==> src/rtl/bootrom_flash_loader_if.sv <==
// Signal bundle between the boot flash loader, its requester, the SPI flash pins and boot memory.
interface bootrom_flash_loader_if;
  logic        start;
  logic [23:0] flash_addr;
  logic [14:0] length;
  logic        busy;
  logic        done;
  logic        flash_cs_n;
  logic        flash_clk;
  logic        flash_mosi;
  logic        flash_miso;
  logic [13:0] mem_a;
  logic [7:0]  mem_din;
  logic        mem_we;
  logic [7:0]  checksum;

  modport slave (
    input  start, flash_addr, length, flash_miso,
    output busy, done, flash_cs_n, flash_clk, flash_mosi, mem_a, mem_din, mem_we, checksum
  );

  modport master (
    output start, flash_addr, length, flash_miso,
    input  busy, done, flash_cs_n, flash_clk, flash_mosi, mem_a, mem_din, mem_we, checksum
  );
endinterface

==> src/rtl/bootrom_flash_loader.sv <==
// Copies bytes from SPI flash (READ 0x03, mode 0, CLKDIV clk per SCK half-period) into boot memory.
// Define ROM_LOADER_CHECKSUM_EN to get a running byte sum on checksum; otherwise it is tied to 0.
module bootrom_flash_loader #(
  parameter int unsigned CLKDIV    = 1,
  parameter int unsigned MEM_DEPTH = 16384
) (
  input  logic                   clk,
  input  logic                   rst_n,
  bootrom_flash_loader_if.slave  bus
);

  localparam logic [2:0] S_IDLE  = 3'd0;
  localparam logic [2:0] S_CMD   = 3'd1;
  localparam logic [2:0] S_DATA  = 3'd2;
  localparam logic [2:0] S_DESEL = 3'd3;
  localparam logic [2:0] S_DONE  = 3'd4;

  localparam logic [7:0]  DIV_LAST = 8'(CLKDIV - 1);
  localparam logic [14:0] DEPTH    = 15'(MEM_DEPTH);

  logic [2:0]  state_q, state_d;
  logic [7:0]  div_q, div_d;
  logic        sclk_q, sclk_d;
  logic        cs_n_q, cs_n_d;
  logic [31:0] cmd_q, cmd_d;
  logic [4:0]  bit_q, bit_d;
  logic [6:0]  rx_q, rx_d;
  logic [14:0] len_q, len_d;
  logic [14:0] idx_q, idx_d;
  logic [1:0]  dly_q, dly_d;
  logic        we_q, we_d;
  logic [13:0] a_q, a_d;
  logic [7:0]  din_q, din_d;
  logic        tick;

  assign tick = (div_q == DIV_LAST);

  always_comb begin
    state_d = state_q;
    div_d   = div_q;
    sclk_d  = sclk_q;
    cs_n_d  = cs_n_q;
    cmd_d   = cmd_q;
    bit_d   = bit_q;
    rx_d    = rx_q;
    len_d   = len_q;
    idx_d   = idx_q;
    dly_d   = dly_q;
    we_d    = 1'b0;
    a_d     = a_q;
    din_d   = din_q;

    case (state_q)
      S_IDLE: begin
        if (bus.start) begin
          len_d = (bus.length > DEPTH) ? DEPTH : bus.length;
          idx_d = '0;
          if (bus.length == '0) begin
            state_d = S_DONE;
          end else begin
            state_d = S_CMD;
            cs_n_d  = 1'b0;
            cmd_d   = {8'h03, bus.flash_addr};
            bit_d   = '0;
            div_d   = '0;
            sclk_d  = 1'b0;
          end
        end
      end

      S_CMD, S_DATA: begin
        div_d = tick ? 8'd0 : div_q + 8'd1;
        if (tick) begin
          sclk_d = ~sclk_q;
        end
        // Rising SCK edge: sample MISO; the completed byte is written in the following cycle.
        if (tick && !sclk_q && state_q == S_DATA) begin
          rx_d = {rx_q[5:0], bus.flash_miso};
          if (bit_q[2:0] == 3'd7) begin
            we_d  = 1'b1;
            a_d   = idx_q[13:0];
            din_d = {rx_q, bus.flash_miso};
            idx_d = idx_q + 15'd1;
          end
        end
        // Falling SCK edge: advance MOSI, or close the transfer once the final bit period ends.
        if (tick && sclk_q) begin
          if (state_q == S_CMD) begin
            cmd_d = {cmd_q[30:0], 1'b0};
            bit_d = bit_q + 5'd1;
            if (bit_q == 5'd31) begin
              state_d = S_DATA;
            end
          end else begin
            bit_d = {2'b00, bit_q[2:0] + 3'd1};
            if (bit_q[2:0] == 3'd7 && idx_q == len_q) begin
              state_d = S_DESEL;
              cs_n_d  = 1'b1;
              sclk_d  = 1'b0;
              dly_d   = '0;
            end
          end
        end
      end

      S_DESEL: begin
        dly_d = dly_q + 2'd1;
        if (dly_q == 2'd3) begin
          state_d = S_DONE;
        end
      end

      S_DONE:  state_d = S_IDLE;
      default: state_d = S_IDLE;
    endcase
  end

  always_ff @(posedge clk) begin
    if (!rst_n) begin
      state_q <= S_IDLE;
      div_q   <= '0;
      sclk_q  <= 1'b0;
      cs_n_q  <= 1'b1;
      cmd_q   <= '0;
      bit_q   <= '0;
      rx_q    <= '0;
      len_q   <= '0;
      idx_q   <= '0;
      dly_q   <= '0;
      we_q    <= 1'b0;
      a_q     <= '0;
      din_q   <= '0;
    end else begin
      state_q <= state_d;
      div_q   <= div_d;
      sclk_q  <= sclk_d;
      cs_n_q  <= cs_n_d;
      cmd_q   <= cmd_d;
      bit_q   <= bit_d;
      rx_q    <= rx_d;
      len_q   <= len_d;
      idx_q   <= idx_d;
      dly_q   <= dly_d;
      we_q    <= we_d;
      a_q     <= a_d;
      din_q   <= din_d;
    end
  end

`ifdef ROM_LOADER_CHECKSUM_EN
  logic [7:0] sum_q;

  always_ff @(posedge clk) begin
    if (!rst_n) begin
      sum_q <= '0;
    end else if (state_q == S_IDLE && bus.start) begin
      sum_q <= '0;
    end else if (we_d) begin
      sum_q <= sum_q + din_d;
    end
  end

  assign bus.checksum = sum_q;
`else
  assign bus.checksum = 8'h00;
`endif

  // MOSI is the command register MSB; it shifts only on falling SCK and is zero once drained.
  assign bus.flash_mosi = cmd_q[31];
  assign bus.flash_clk  = sclk_q;
  assign bus.flash_cs_n = cs_n_q;
  assign bus.mem_we     = we_q;
  assign bus.mem_a      = a_q;
  assign bus.mem_din    = din_q;
  assign bus.busy       = (state_q == S_CMD) || (state_q == S_DATA) || (state_q == S_DESEL);
  assign bus.done       = (state_q == S_DONE);

endmodule

==> src/flat_wrapper.sv <==
// flat-port wrapper written by rule: the top's interface ports become plain ports
module bootrom_flash_loader_flat 
#(
  parameter int unsigned CLKDIV    = 1,
  parameter int unsigned MEM_DEPTH = 16384
)
  (clk, rst_n, bus_start, bus_flash_addr, bus_length, bus_flash_miso, bus_busy, bus_done, bus_flash_cs_n, bus_flash_clk, bus_flash_mosi, bus_mem_a, bus_mem_din, bus_mem_we, bus_checksum);
  bootrom_flash_loader_if bus_i ();
  input  logic clk;
  input  logic rst_n;
  input wire logic [$bits(bus_i.start)-1:0] bus_start;
  input wire logic [$bits(bus_i.flash_addr)-1:0] bus_flash_addr;
  input wire logic [$bits(bus_i.length)-1:0] bus_length;
  input wire logic [$bits(bus_i.flash_miso)-1:0] bus_flash_miso;
  output wire logic [$bits(bus_i.busy)-1:0] bus_busy;
  output wire logic [$bits(bus_i.done)-1:0] bus_done;
  output wire logic [$bits(bus_i.flash_cs_n)-1:0] bus_flash_cs_n;
  output wire logic [$bits(bus_i.flash_clk)-1:0] bus_flash_clk;
  output wire logic [$bits(bus_i.flash_mosi)-1:0] bus_flash_mosi;
  output wire logic [$bits(bus_i.mem_a)-1:0] bus_mem_a;
  output wire logic [$bits(bus_i.mem_din)-1:0] bus_mem_din;
  output wire logic [$bits(bus_i.mem_we)-1:0] bus_mem_we;
  output wire logic [$bits(bus_i.checksum)-1:0] bus_checksum;
  assign bus_i.start = bus_start;
  assign bus_i.flash_addr = bus_flash_addr;
  assign bus_i.length = bus_length;
  assign bus_i.flash_miso = bus_flash_miso;
  assign bus_busy = bus_i.busy;
  assign bus_done = bus_i.done;
  assign bus_flash_cs_n = bus_i.flash_cs_n;
  assign bus_flash_clk = bus_i.flash_clk;
  assign bus_flash_mosi = bus_i.flash_mosi;
  assign bus_mem_a = bus_i.mem_a;
  assign bus_mem_din = bus_i.mem_din;
  assign bus_mem_we = bus_i.mem_we;
  assign bus_checksum = bus_i.checksum;
  bootrom_flash_loader #(.CLKDIV(CLKDIV), .MEM_DEPTH(MEM_DEPTH)) u_core (.clk(clk), .rst_n(rst_n), .bus(bus_i));
endmodule
==> config.mk <==
export PLATFORM = ihp-sg13g2
export DESIGN_NAME = bootrom_flash_loader_flat
export DESIGN_NICKNAME = d
export VERILOG_FILES = /design/src/rtl/bootrom_flash_loader_if.sv /design/src/rtl/bootrom_flash_loader.sv /design/src/flat_wrapper.sv
export SDC_FILE = /design/constraint.sdc
export NUM_CORES = 1
export LEC_CHECK = 0
export ABC_AREA = 0
export BUFFER_PORTS_ARGS = -buffer_cell sg13g2_buf_2
export CAP_MARGIN = 20
export CORE_MARGIN = 24
export CORE_UTILIZATION = 30
export DETAILED_ROUTE_END_ITERATION = 12
export PLACE_DENSITY_LB_ADDON = 0.15
export SETUP_SLACK_MARGIN = 0.02
export SLEW_MARGIN = 40
export SYNTH_ARGS = -nofsm -noshare
export SYNTH_HDL_FRONTEND = slang
export SYNTH_SLANG_ARGS = --single-unit
==> constraint.sdc <==
create_clock -name clk -period 1.8 [get_ports clk]
set_input_delay 0.18 -clock clk [delete_from_list [all_inputs] [get_ports clk]]
set_output_delay 0.18 -clock clk [all_outputs]
set_load 0.1 [all_outputs]
==> flow_metrics.env, run 1 <==
export IMPL_syn_instance_count=626
export IMPL_violations="fanout limit"
export IMPL_hp_class="in2reg"
export IMPL_routed_wl_mm=19.8
export IMPL_cts_setup_buffers=0
export IMPL_ant_nets=0
export IMPL_synth_ff_type="dfrbpq_1"
export IMPL_clock_latency_ns=0.30
export IMPL_cp_start_kind="register"
export IMPL_cts_root_buf="buf_8"
export IMPL_p_leak_uw=1.37
export IMPL_die_x_um=234
export IMPL_fin_crit_sh_pct=87.0
export IMPL_cp_data_arrival_time_ns=1.74
export IMPL_finalHoldViolCount=0
export IMPL_worst_pin_slew_ns=0.352
export IMPL_antenna_found_initial=0
export IMPL_seq_area_frac_synth_pct=53.1
export IMPL_synth_avg_cell_area_um2=16.5
export IMPL_clk_path_buf_depth=2
export IMPL_cp_max_fo=8
export IMPL_rsz0062_at_grt="no"
export IMPL_finClkSkew_ns=0.00530
export IMPL_rows=48
export IMPL_yosysWarnings=1
export IMPL_dr_total_vias=4524
export IMPL_drc_errors=0
export IMPL_path_clk_slew_ns=0.03
export IMPL_htreeDepth=4
export IMPL_crit_required_ns=1.97
export IMPL_io_buffers=70
export IMPL_vias_per_cell=5.49
export IMPL_power_density_nw_per_um2=613
export IMPL_area_growth_pct=20.7
export IMPL_first_global_vias=4767
export IMPL_clkSinkCount=112
export IMPL_final_nets=869
export IMPL_peakVddDrop_mv=12.4
export IMPL_drtPass1Iterations=4
export IMPL_core_um2=33600
export IMPL_stdcell_count=824
export IMPL_grt_ovfl_total=0
export IMPL_post_route_util_pct=37.1
export IMPL_cts_tree="built"
export IMPL_finalMaxSlewViolations=0
export IMPL_post_drt_wl_per_cell_um=24.0
export IMPL_min_period_ns=1.57
export IMPL_syn_area_um2=10300
export IMPL_synth_cell_type_count=36
export IMPL_outcome="finished, violations left"
export IMPL_path_class="reg2reg"
export IMPL_dp_cells=807
export IMPL_start_util_pct=30.7
export IMPL_place_congestion=0.510
export IMPL_grt_max_degree=17
export IMPL_drv_fanout=1
export IMPL_grt_pass1_wl_mm=31.2
export IMPL_diodes=0
export IMPL_cap_violations=0
export IMPL_drt_initial_drc_count=171
export IMPL_slew_headroom_pct=86.0
export IMPL_taps=0
export IMPL_io_pins=79
export IMPL_synth_seq_cells=112
export IMPL_die_h_um=234
export IMPL_gr_usage_all_layers_pct=4.92
export IMPL_cts_resized_gates=0
export IMPL_postCtsHoldBufs=0
export IMPL_setup_violations=0
export IMPL_dp_hpwl_mm=15.8
export IMPL_endpoint_kind="register"
export IMPL_die_area_um2=54500
export IMPL_tns_ns=0
export IMPL_drive_gt1_share_pct=12.0
export IMPL_cts_buffers=17
export IMPL_max_freq_mhz=638
-- cells in the final DEF, fill, tap and decap left out, types with 27 or more instances in the layout --
| master | synthesis | layout |
|---|---|---|
| dfrbpq_1 | 112 | 112 |
| tiehi | 1 | 112 |
| nand2_1 | 104 | 104 |
| buf_2 | 16 | 74 |
| a21oi_1 | 73 | 73 |
| buf_1 | 39 | 47 |
| nor2_1 | 42 | 42 |
| nand3_1 | 37 | 37 |
| a22oi_1 | 27 | 27 |
-- flip-flops by register name, indices dropped and copies added, names as in the netlist, 3 cells and up --
register            cells
u_core.rx_q             7
u_core.state_q          3
u_core.bus.mem_din      8
u_core.bus.mem_a       14
u_core.len_q           15
u_core.idx_q           15
u_core.div_q            8
u_core.bit_q            5
u_core.cmd_q           32
-- synth_stat cells, types with 10 or more instances --
| master | count | area [µm²] |
|---|---|---|
| nand2b_1 | 10 | 90.7 |
| mux2_1 | 24 | 435 |
| a22oi_1 | 27 | 293 |
| nand2_1 | 104 | 755 |
| a21oi_1 | 73 | 662 |
| nand4_1 | 11 | 120 |
| inv_1 | 24 | 131 |
| nor3_1 | 10 | 90.7 |
| nand3_1 | 37 | 336 |
| buf_2 | 16 | 145 |
| dfrbpq_1 | 112 | 5490 |
| nor2_1 | 42 | 305 |
| buf_1 | 39 | 283 |
| xnor2_1 | 22 | 319 |
| o21ai_1 | 18 | 163 |
-- metrics by stage --
stage	worst slack [ns]	total power (µW)	instance area, µm²	hold slack, ns
2_1_floorplan	0.296	5270	11200	0.271
3_3_place_gp	0.231	5630	11700	0.283
3_5_place_dp	0.179	5640	11700	0.287
4_1_cts	0.223	7710	12500	0.0294
5_1_grt	0.0394	8000	12500	0.0340
6_report	0.233	7640	12500	0.0422
-- final timing paths --
kind                         from                     to  slack (ns)  cells past startpoint
hold / removal              rst_n  u_core.bus.flash_cs_n        0.04                      2
hold reg to reg   u_core.cmd_q[1]        u_core.cmd_q[1]        0.29                      2
setup / recovery  u_core.div_q[5]        u_core.idx_q[1]        0.23                      8
setup reg to reg  u_core.div_q[5]        u_core.idx_q[1]        0.23                      8
-- layout make-up --
class	count	area, µm²
Inverter	24	131
Multi-Input combinational cell	429	4200
Clock buffer	17	749
Fill cell	2168	21200
Sequential cell	112	5490
Tie cell	120	871
Timing Repair Buffer	122	1030
-- cells by family after synthesis --
| group | count (synthesis) | synth area share, % |
|---|---|---|
| AO/OA/AOI/OAI | 123 | 11.5 |
| XOR/XNOR | 31 | 4.36 |
| buffers and inverters | 83 | 6.06 |
| flip-flops | 112 | 53.1 |
| multiplexers | 24 | 4.22 |
| other | 2 | 0.141 |
| AND/OR/NAND/NOR | 251 | 20.6 |
-- worst max-delay path, stage by stage, from the launching register on --
cell and delay, ns:
dfrbpq_1 0.21, nor4_2 0.19, nand2_1 0.16, nor4_1 0.18
buf_1 0.23, buf_1 0.18, nand2_1 0.11, xor2_1 0.12
nor2_1 0.06
-- routing by layer --
metal,wire length [µm],global-route usage (%)
Metal5,0,0
Metal4,90,0
Metal3,8610,7.81
Metal2,11100,12.3
-- where the power goes --
part,internal [µW],switching [µW]
logic,653,1020
registers,3810,129
clock network,1330,700
total,5790,1850
No activity file was read; power rests on OpenSTA's default activity.
==> run 2: changes to the inputs <==
--- a/config.mk
+++ b/config.mk
@@ -7,11 +7,9 @@
 export LEC_CHECK = 0
 export ABC_AREA = 0
 export BUFFER_PORTS_ARGS = -buffer_cell sg13g2_buf_2
-export CAP_MARGIN = 20
 export CORE_MARGIN = 24
 export CORE_UTILIZATION = 30
 export DETAILED_ROUTE_END_ITERATION = 12
-export PLACE_DENSITY_LB_ADDON = 0.15
 export SETUP_SLACK_MARGIN = 0.02
 export SLEW_MARGIN = 40
 export SYNTH_ARGS = -nofsm -noshare
==> constraint.sdc (replaced) <==
create_clock -name clk -period 1.7 [get_ports clk]
set_input_delay 0.17 -clock clk [delete_from_list [all_inputs] [get_ports clk]]
set_output_delay 0.17 -clock clk [all_outputs]
set_load 0.1 [all_outputs]
==> run 2 against run 1 <==
The flow still finishes with violations (fanout limit). Via count shrank 0.88%. Cell area grew 0.77%. Non-clock buffer count grew 8. Combinational power grew 7%. Clock skew shrank 0.0015 ns. Power grew 6.0%. Critical path depth shrank 1. First-iteration DRC count shrank 8.2%. Routed wire length shrank 2.4%. Clock-buffer cell count is the same. Critical endpoint is now u_core.cmd_q[21]. Highest routed layer is now Metal5.
==> flow_metrics.env, run 2 (same netlist as run 1, synthesis figures left out) <==
export IMPL_cts_resized_gates=0
export IMPL_core_um2=33600
export IMPL_path_clk_slew_ns=0.03
export IMPL_worst_pin_slew_ns=0.289
export IMPL_grt_ovfl_total=0
export IMPL_violations="fanout limit"
export IMPL_internal_power_uw=6150
export IMPL_reg2reg_slack_ns=0.19
export IMPL_clkSinkCount=112
export IMPL_cp_start_kind="register"
export IMPL_start_util_pct=30.7
export IMPL_post_drt_wl_per_cell_um=23.2
export IMPL_finalMaxSlewViolations=0
export IMPL_whs_endpoint="u_core.rx_q[0]"
export IMPL_clk_path_buf_depth=2
export IMPL_reg2reg_from="u_core.div_q[5]"
export IMPL_grt_pass1_wl_mm=29.9
export IMPL_post_route_util_pct=37.4
export IMPL_finalHoldViolCount=0
export IMPL_crit_required_ns=1.87
export IMPL_outcome="finished, violations left"
export IMPL_rows=48
export IMPL_cp_max_fo=8
export IMPL_regMostFlops="u_core.cmd_q"
export IMPL_hp_class="in2reg"
export IMPL_drv_fanout=1
export IMPL_fin_crit_sh_pct=88.6
export IMPL_io_pins=79
export IMPL_htreeDepth=4
export IMPL_antenna_found_initial=0
export IMPL_slew_headroom_pct=88.5
export IMPL_cts_setup_buffers=0
export IMPL_die_area_um2=54500
export IMPL_finClkSkew_ns=0.00381
export IMPL_ant_nets=0
export IMPL_swShare_pct=24.1
export IMPL_tns_ns=0
export IMPL_drtPass1Iterations=6
export IMPL_endpoint_kind="register"
export IMPL_dp_hpwl_mm=15.3
export IMPL_top_layer="Metal5"
export IMPL_gr_usage_all_layers_pct=4.76
export IMPL_r2r_end="u_core.cmd_q[21]"
export IMPL_worstRegToRegCells=7
export IMPL_clkPwrFrac_pct=26.4
export IMPL_vias_per_cell=5.39
export IMPL_cap_violations=0
export IMPL_io_buffers=70
export IMPL_postCtsHoldBufs=0
export IMPL_drive_gt1_share_pct=12.9
export IMPL_diodes=0
export IMPL_cts_root_buf="buf_8"
export IMPL_place_congestion=0.511
export IMPL_drt_initial_drc_count=157
export IMPL_hold_depth=3
export IMPL_cts_tree="built"
export IMPL_final_cell_mix="dfrbpq_1, tiehi, nand2_1"
export IMPL_routed_wl_mm=19.3
export IMPL_largest_register_ffs=32
export IMPL_final_nets=877
export IMPL_dr_wl_metal4_um=240
export IMPL_die_h_um=234
export IMPL_setup_violations=0
export IMPL_max_freq_mhz=664
export IMPL_p_switching_uw=1950
export IMPL_cts_buffers=17
export IMPL_die_x_um=234
export IMPL_dr_wl_metal3_mm=8.85
export IMPL_dr_total_vias=4484
export IMPL_seqPwrFrac_pct=51.5
export IMPL_path_class="reg2reg"
export IMPL_area_growth_pct=21.6
export IMPL_comb_power_share_pct=22.1
export IMPL_taps=0
export IMPL_p_leak_uw=1.37
export IMPL_rsz0062_at_grt="no"
export IMPL_clock_latency_ns=0.30
export IMPL_min_period_ns=1.51
export IMPL_power_density_nw_per_um2=645
export IMPL_min_from="bus_flash_miso"
export IMPL_cp_data_arrival_time_ns=1.67
export IMPL_first_global_vias=4703
export IMPL_peakVddDrop_mv=8.97
export IMPL_largestRegisters="u_core.cmd_q (32), u_core.idx_q (15), u_core.len_q (15)"
export IMPL_drc_errors=0
export IMPL_wl_metal2_mm=10.2
export IMPL_power_uw=8100
export IMPL_grt_max_degree=17
-- run 2: changes by cell type in the layout (fill, tap and decap cells not counted) --
cell	before	now
buf_2	74	81
buf_8	1	3
buf_4	1	0
-- run 2: worst max-delay path by stage --
stage / from / endpoint / slack [ns]
after floorplan: u_core.bus.flash_clk / u_core.cmd_q[10] / 0.20
after global placement: bus_length[7] / u_core.cmd_q[17] / 0.16
after detailed placement: bus_length[7] / u_core.cmd_q[20] / 0.10
after CTS: u_core.div_q[5] / u_core.bus.mem_a[1] / 0.16
after global routing: u_core.state_q[0] / u_core.bit_q[1] / 0.05
final: u_core.div_q[5] / u_core.cmd_q[21] / 0.19
-- run 2: critical path, cell delays in order (launching register included) --
cell and delay [ns]:
dfrbpq_1 0.21, nor4_2 0.17, nand3_1 0.15, a221oi_1 0.30, buf_2 0.20, buf_2 0.14
nand3_1 0.10, a21oi_1 0.10
-- run 2: power groups by stage --
stage / Combinational [µW] / Clock [µW] / Sequential [µW]
finish: 1790 / 2140 / 4170
global route: 1990 / 2280 / 4200
CTS: 1790 / 2200 / 4170
detailed placement: 1790 / 0 / 4200
global placement: 1780 / 0 / 4200
floorplan: 1370 / 0 / 4210
-- run 2: final cells by class --
cell class              instances  area [µm²]
fillers                      2147       21100
clock buffers                  17         749
tie cells                     120         871
multi-input cells             429        4200
repair buffers                130        1120
flip-flops and latches        112        5490
inverters                      24         131
-- run 2: per-layer routing --
metal   track usage, %  vias up
Metal1               -     2491
Metal2            11.1     1932
Metal3            8.19       57
Metal4               0        4
Metal5               0        -
-- run 2: metrics by stage --
stage / hold WS, ns / cell area [µm²] / worst slack (ns) / cells
after detailed placement: 0.285 / 11800 / 0.104 / 815
after global placement: 0.282 / 11800 / 0.161 / 815
after global routing: 0.0307 / 12600 / 0.0465 / 832
after floorplan: 0.271 / 11200 / 0.196 / 744
after CTS: 0.0163 / 12600 / 0.159 / 832
final: 0.0521 / 12600 / 0.193 / 832
==> run 3: changes to the inputs <==
--- a/config.mk
+++ b/config.mk
@@ -7,9 +7,13 @@
 export LEC_CHECK = 0
 export ABC_AREA = 0
 export BUFFER_PORTS_ARGS = -buffer_cell sg13g2_buf_2
+export CAP_MARGIN = 20
+export CELL_PAD_IN_SITES_DETAIL_PLACEMENT = 0
+export CELL_PAD_IN_SITES_GLOBAL_PLACEMENT = 2
 export CORE_MARGIN = 24
-export CORE_UTILIZATION = 30
+export CORE_UTILIZATION = 39
 export DETAILED_ROUTE_END_ITERATION = 12
+export PLACE_DENSITY_LB_ADDON = 0.1
 export SETUP_SLACK_MARGIN = 0.02
 export SLEW_MARGIN = 40
 export SYNTH_ARGS = -nofsm -noshare
==> run 3 against run 2 <==
The run still ends with fanout limit unresolved. Sequential share of layout area about the same. Largest cell class unchanged. Maximum frequency down 0.34%. Power up 0.23%. Die area down 19%. First-iteration DRC count up 7.6%. Worst hold slack worse by 0.0023 ns. Clock power about the same. Highest routed layer is now Metal4. Clock-buffer cell count unchanged.
==> flow_metrics.env, run 3 (same netlist as run 1, synthesis figures left out) <==
export IMPL_outcome="finished, violations left"
export IMPL_violations="fanout limit"
export IMPL_tns_ns=0
export IMPL_die_area_um2=44400
export IMPL_die_x_um=211
export IMPL_path_clk_slew_ns=0.03
export IMPL_diodes=0
export IMPL_io_buffers=70
export IMPL_finalHoldViolCount=0
export IMPL_endpoint_kind="register"
export IMPL_power_uw=8120
export IMPL_cap_violations=0
export IMPL_hp_class="in2reg"
export IMPL_final_nets=877
export IMPL_clkSinkCount=112
export IMPL_power_density_nw_per_um2=646
export IMPL_postCtsHoldBufs=0
export IMPL_post_route_util_pct=48.6
export IMPL_finalMaxSlewViolations=0
export IMPL_cp_max_fo=8
export IMPL_worst_pin_slew_ns=0.375
export IMPL_cp_data_arrival_time_ns=1.69
export IMPL_crit_required_ns=1.87
export IMPL_cp_start_kind="register"
export IMPL_htreeDepth=4
export IMPL_taps=0
export IMPL_area_growth_pct=21.6
export IMPL_setup_violations=0
export IMPL_first_global_vias=4864
export IMPL_start_util_pct=40.0
export IMPL_slew_headroom_pct=85.1
export IMPL_largest_register_ffs=32
export IMPL_routed_wl_mm=19.5
export IMPL_drt_initial_drc_count=169
export IMPL_max_freq_mhz=661
export IMPL_gr_usage_all_layers_pct=6.00
export IMPL_drtPass1Iterations=4
export IMPL_vias_per_cell=5.51
export IMPL_io_pins=79
export IMPL_num_fill_cells=1534
export IMPL_drc_errors=0
export IMPL_fin_crit_sh_pct=88.9
export IMPL_place_congestion=0.532
export IMPL_cts_tree="built"
export IMPL_drive_gt1_share_pct=13.0
export IMPL_rows=42
export IMPL_dp_hpwl_mm=15.6
export IMPL_dr_total_vias=4587
export IMPL_p_leak_uw=0.882
export IMPL_grt_max_degree=17
export IMPL_peakVddDrop_mv=9.48
export IMPL_min_period_ns=1.51
export IMPL_cts_root_buf="buf_8"
export IMPL_grt_pass1_wl_mm=31.1
export IMPL_regMostFlops="u_core.cmd_q"
export IMPL_die_h_um=211
export IMPL_antenna_found_initial=0
export IMPL_path_class="reg2reg"
export IMPL_finClkSkew_ns=0.00491
export IMPL_clock_latency_ns=0.30
export IMPL_dp_cells=814
export IMPL_rsz0062_at_grt="yes"
export IMPL_ant_nets=0
export IMPL_whs_ns=0.0498
export IMPL_stdcell_count=832
export IMPL_grt_ovfl_total=0
export IMPL_final_cell_mix="dfrbpq_1, tiehi, nand2_1"
export IMPL_clk_path_buf_depth=2
export IMPL_largestRegisters="u_core.cmd_q (32), u_core.idx_q (15), u_core.len_q (15)"
export IMPL_cts_buffers=17
export IMPL_core_um2=25800
export IMPL_post_drt_wl_per_cell_um=23.4
export IMPL_drv_fanout=1
-- run 3: cell types whose count changed in the layout (fill, tap and decap cells not counted) --
cell and change:
buf_4 +1, buf_8 -1, a21oi_2 +1, a21oi_1 -1
-- run 3: layer usage --
metal | global-route usage [%] | up-vias | routed length (µm)
Metal5 | 0 | - | 0
Metal4 | 0 | 0 | 110
Metal3 | 9.74 | 32 | 8700
Metal2 | 14.8 | 2063 | 10700
Metal1 | - | 2492 | -
-- run 3: cell type report --
type	instances	area, µm²	area share, %
Multi-Input combinational cell	429	4210	33.5
Tie cell	120	871	6.93
Inverter	24	131	1.04
Clock buffer	17	749	5.97
Timing Repair Buffer	130	1110	8.87
Sequential cell	112	5490	43.7
-- run 3: stage by stage --
step / worst slack, ns / area, µm²
floorplan: 0.196 / 11200
global placement: 0.138 / 11800
detailed placement: 0.0928 / 11800
CTS: 0.139 / 12500
global route: 0.0158 / 12600
finish: 0.188 / 12600
-- run 3: path summary, 6_finish.rpt --
path | start | endpoint | cells after the start | slack (ns)
min reg2reg | u_core.cmd_q[25] | u_core.cmd_q[25] | 2 | 0.29
max | u_core.state_q[0] | u_core.bus.mem_a[7] | 8 | 0.19
min | bus_flash_miso | u_core.rx_q[0] | 3 | 0.05
max reg2reg | u_core.state_q[0] | u_core.bus.mem_a[7] | 8 | 0.19
-- run 3: what timing repair did --
action / 4_1_cts / 5_1_grt
resized for setup: 0 / 3
setup endpoints to repair: 0 / 8
setup buffers: 0 / 1
-- run 3: critical path: stages, from the launching register on --
cell,delay [ns]
dfrbpq_1,0.26
nor2_1,0.15
nand2_1,0.18
nor4_1,0.17
buf_2,0.16
buf_2,0.14
buf_1,0.16
nand2_1,0.09
a21oi_1,0.08
-- run 3: where the power goes --
group | internal (µW) | switching, µW
sequential | 4030 | 146
combinational | 721 | 1080
clock | 1410 | 723
total | 6160 | 1950
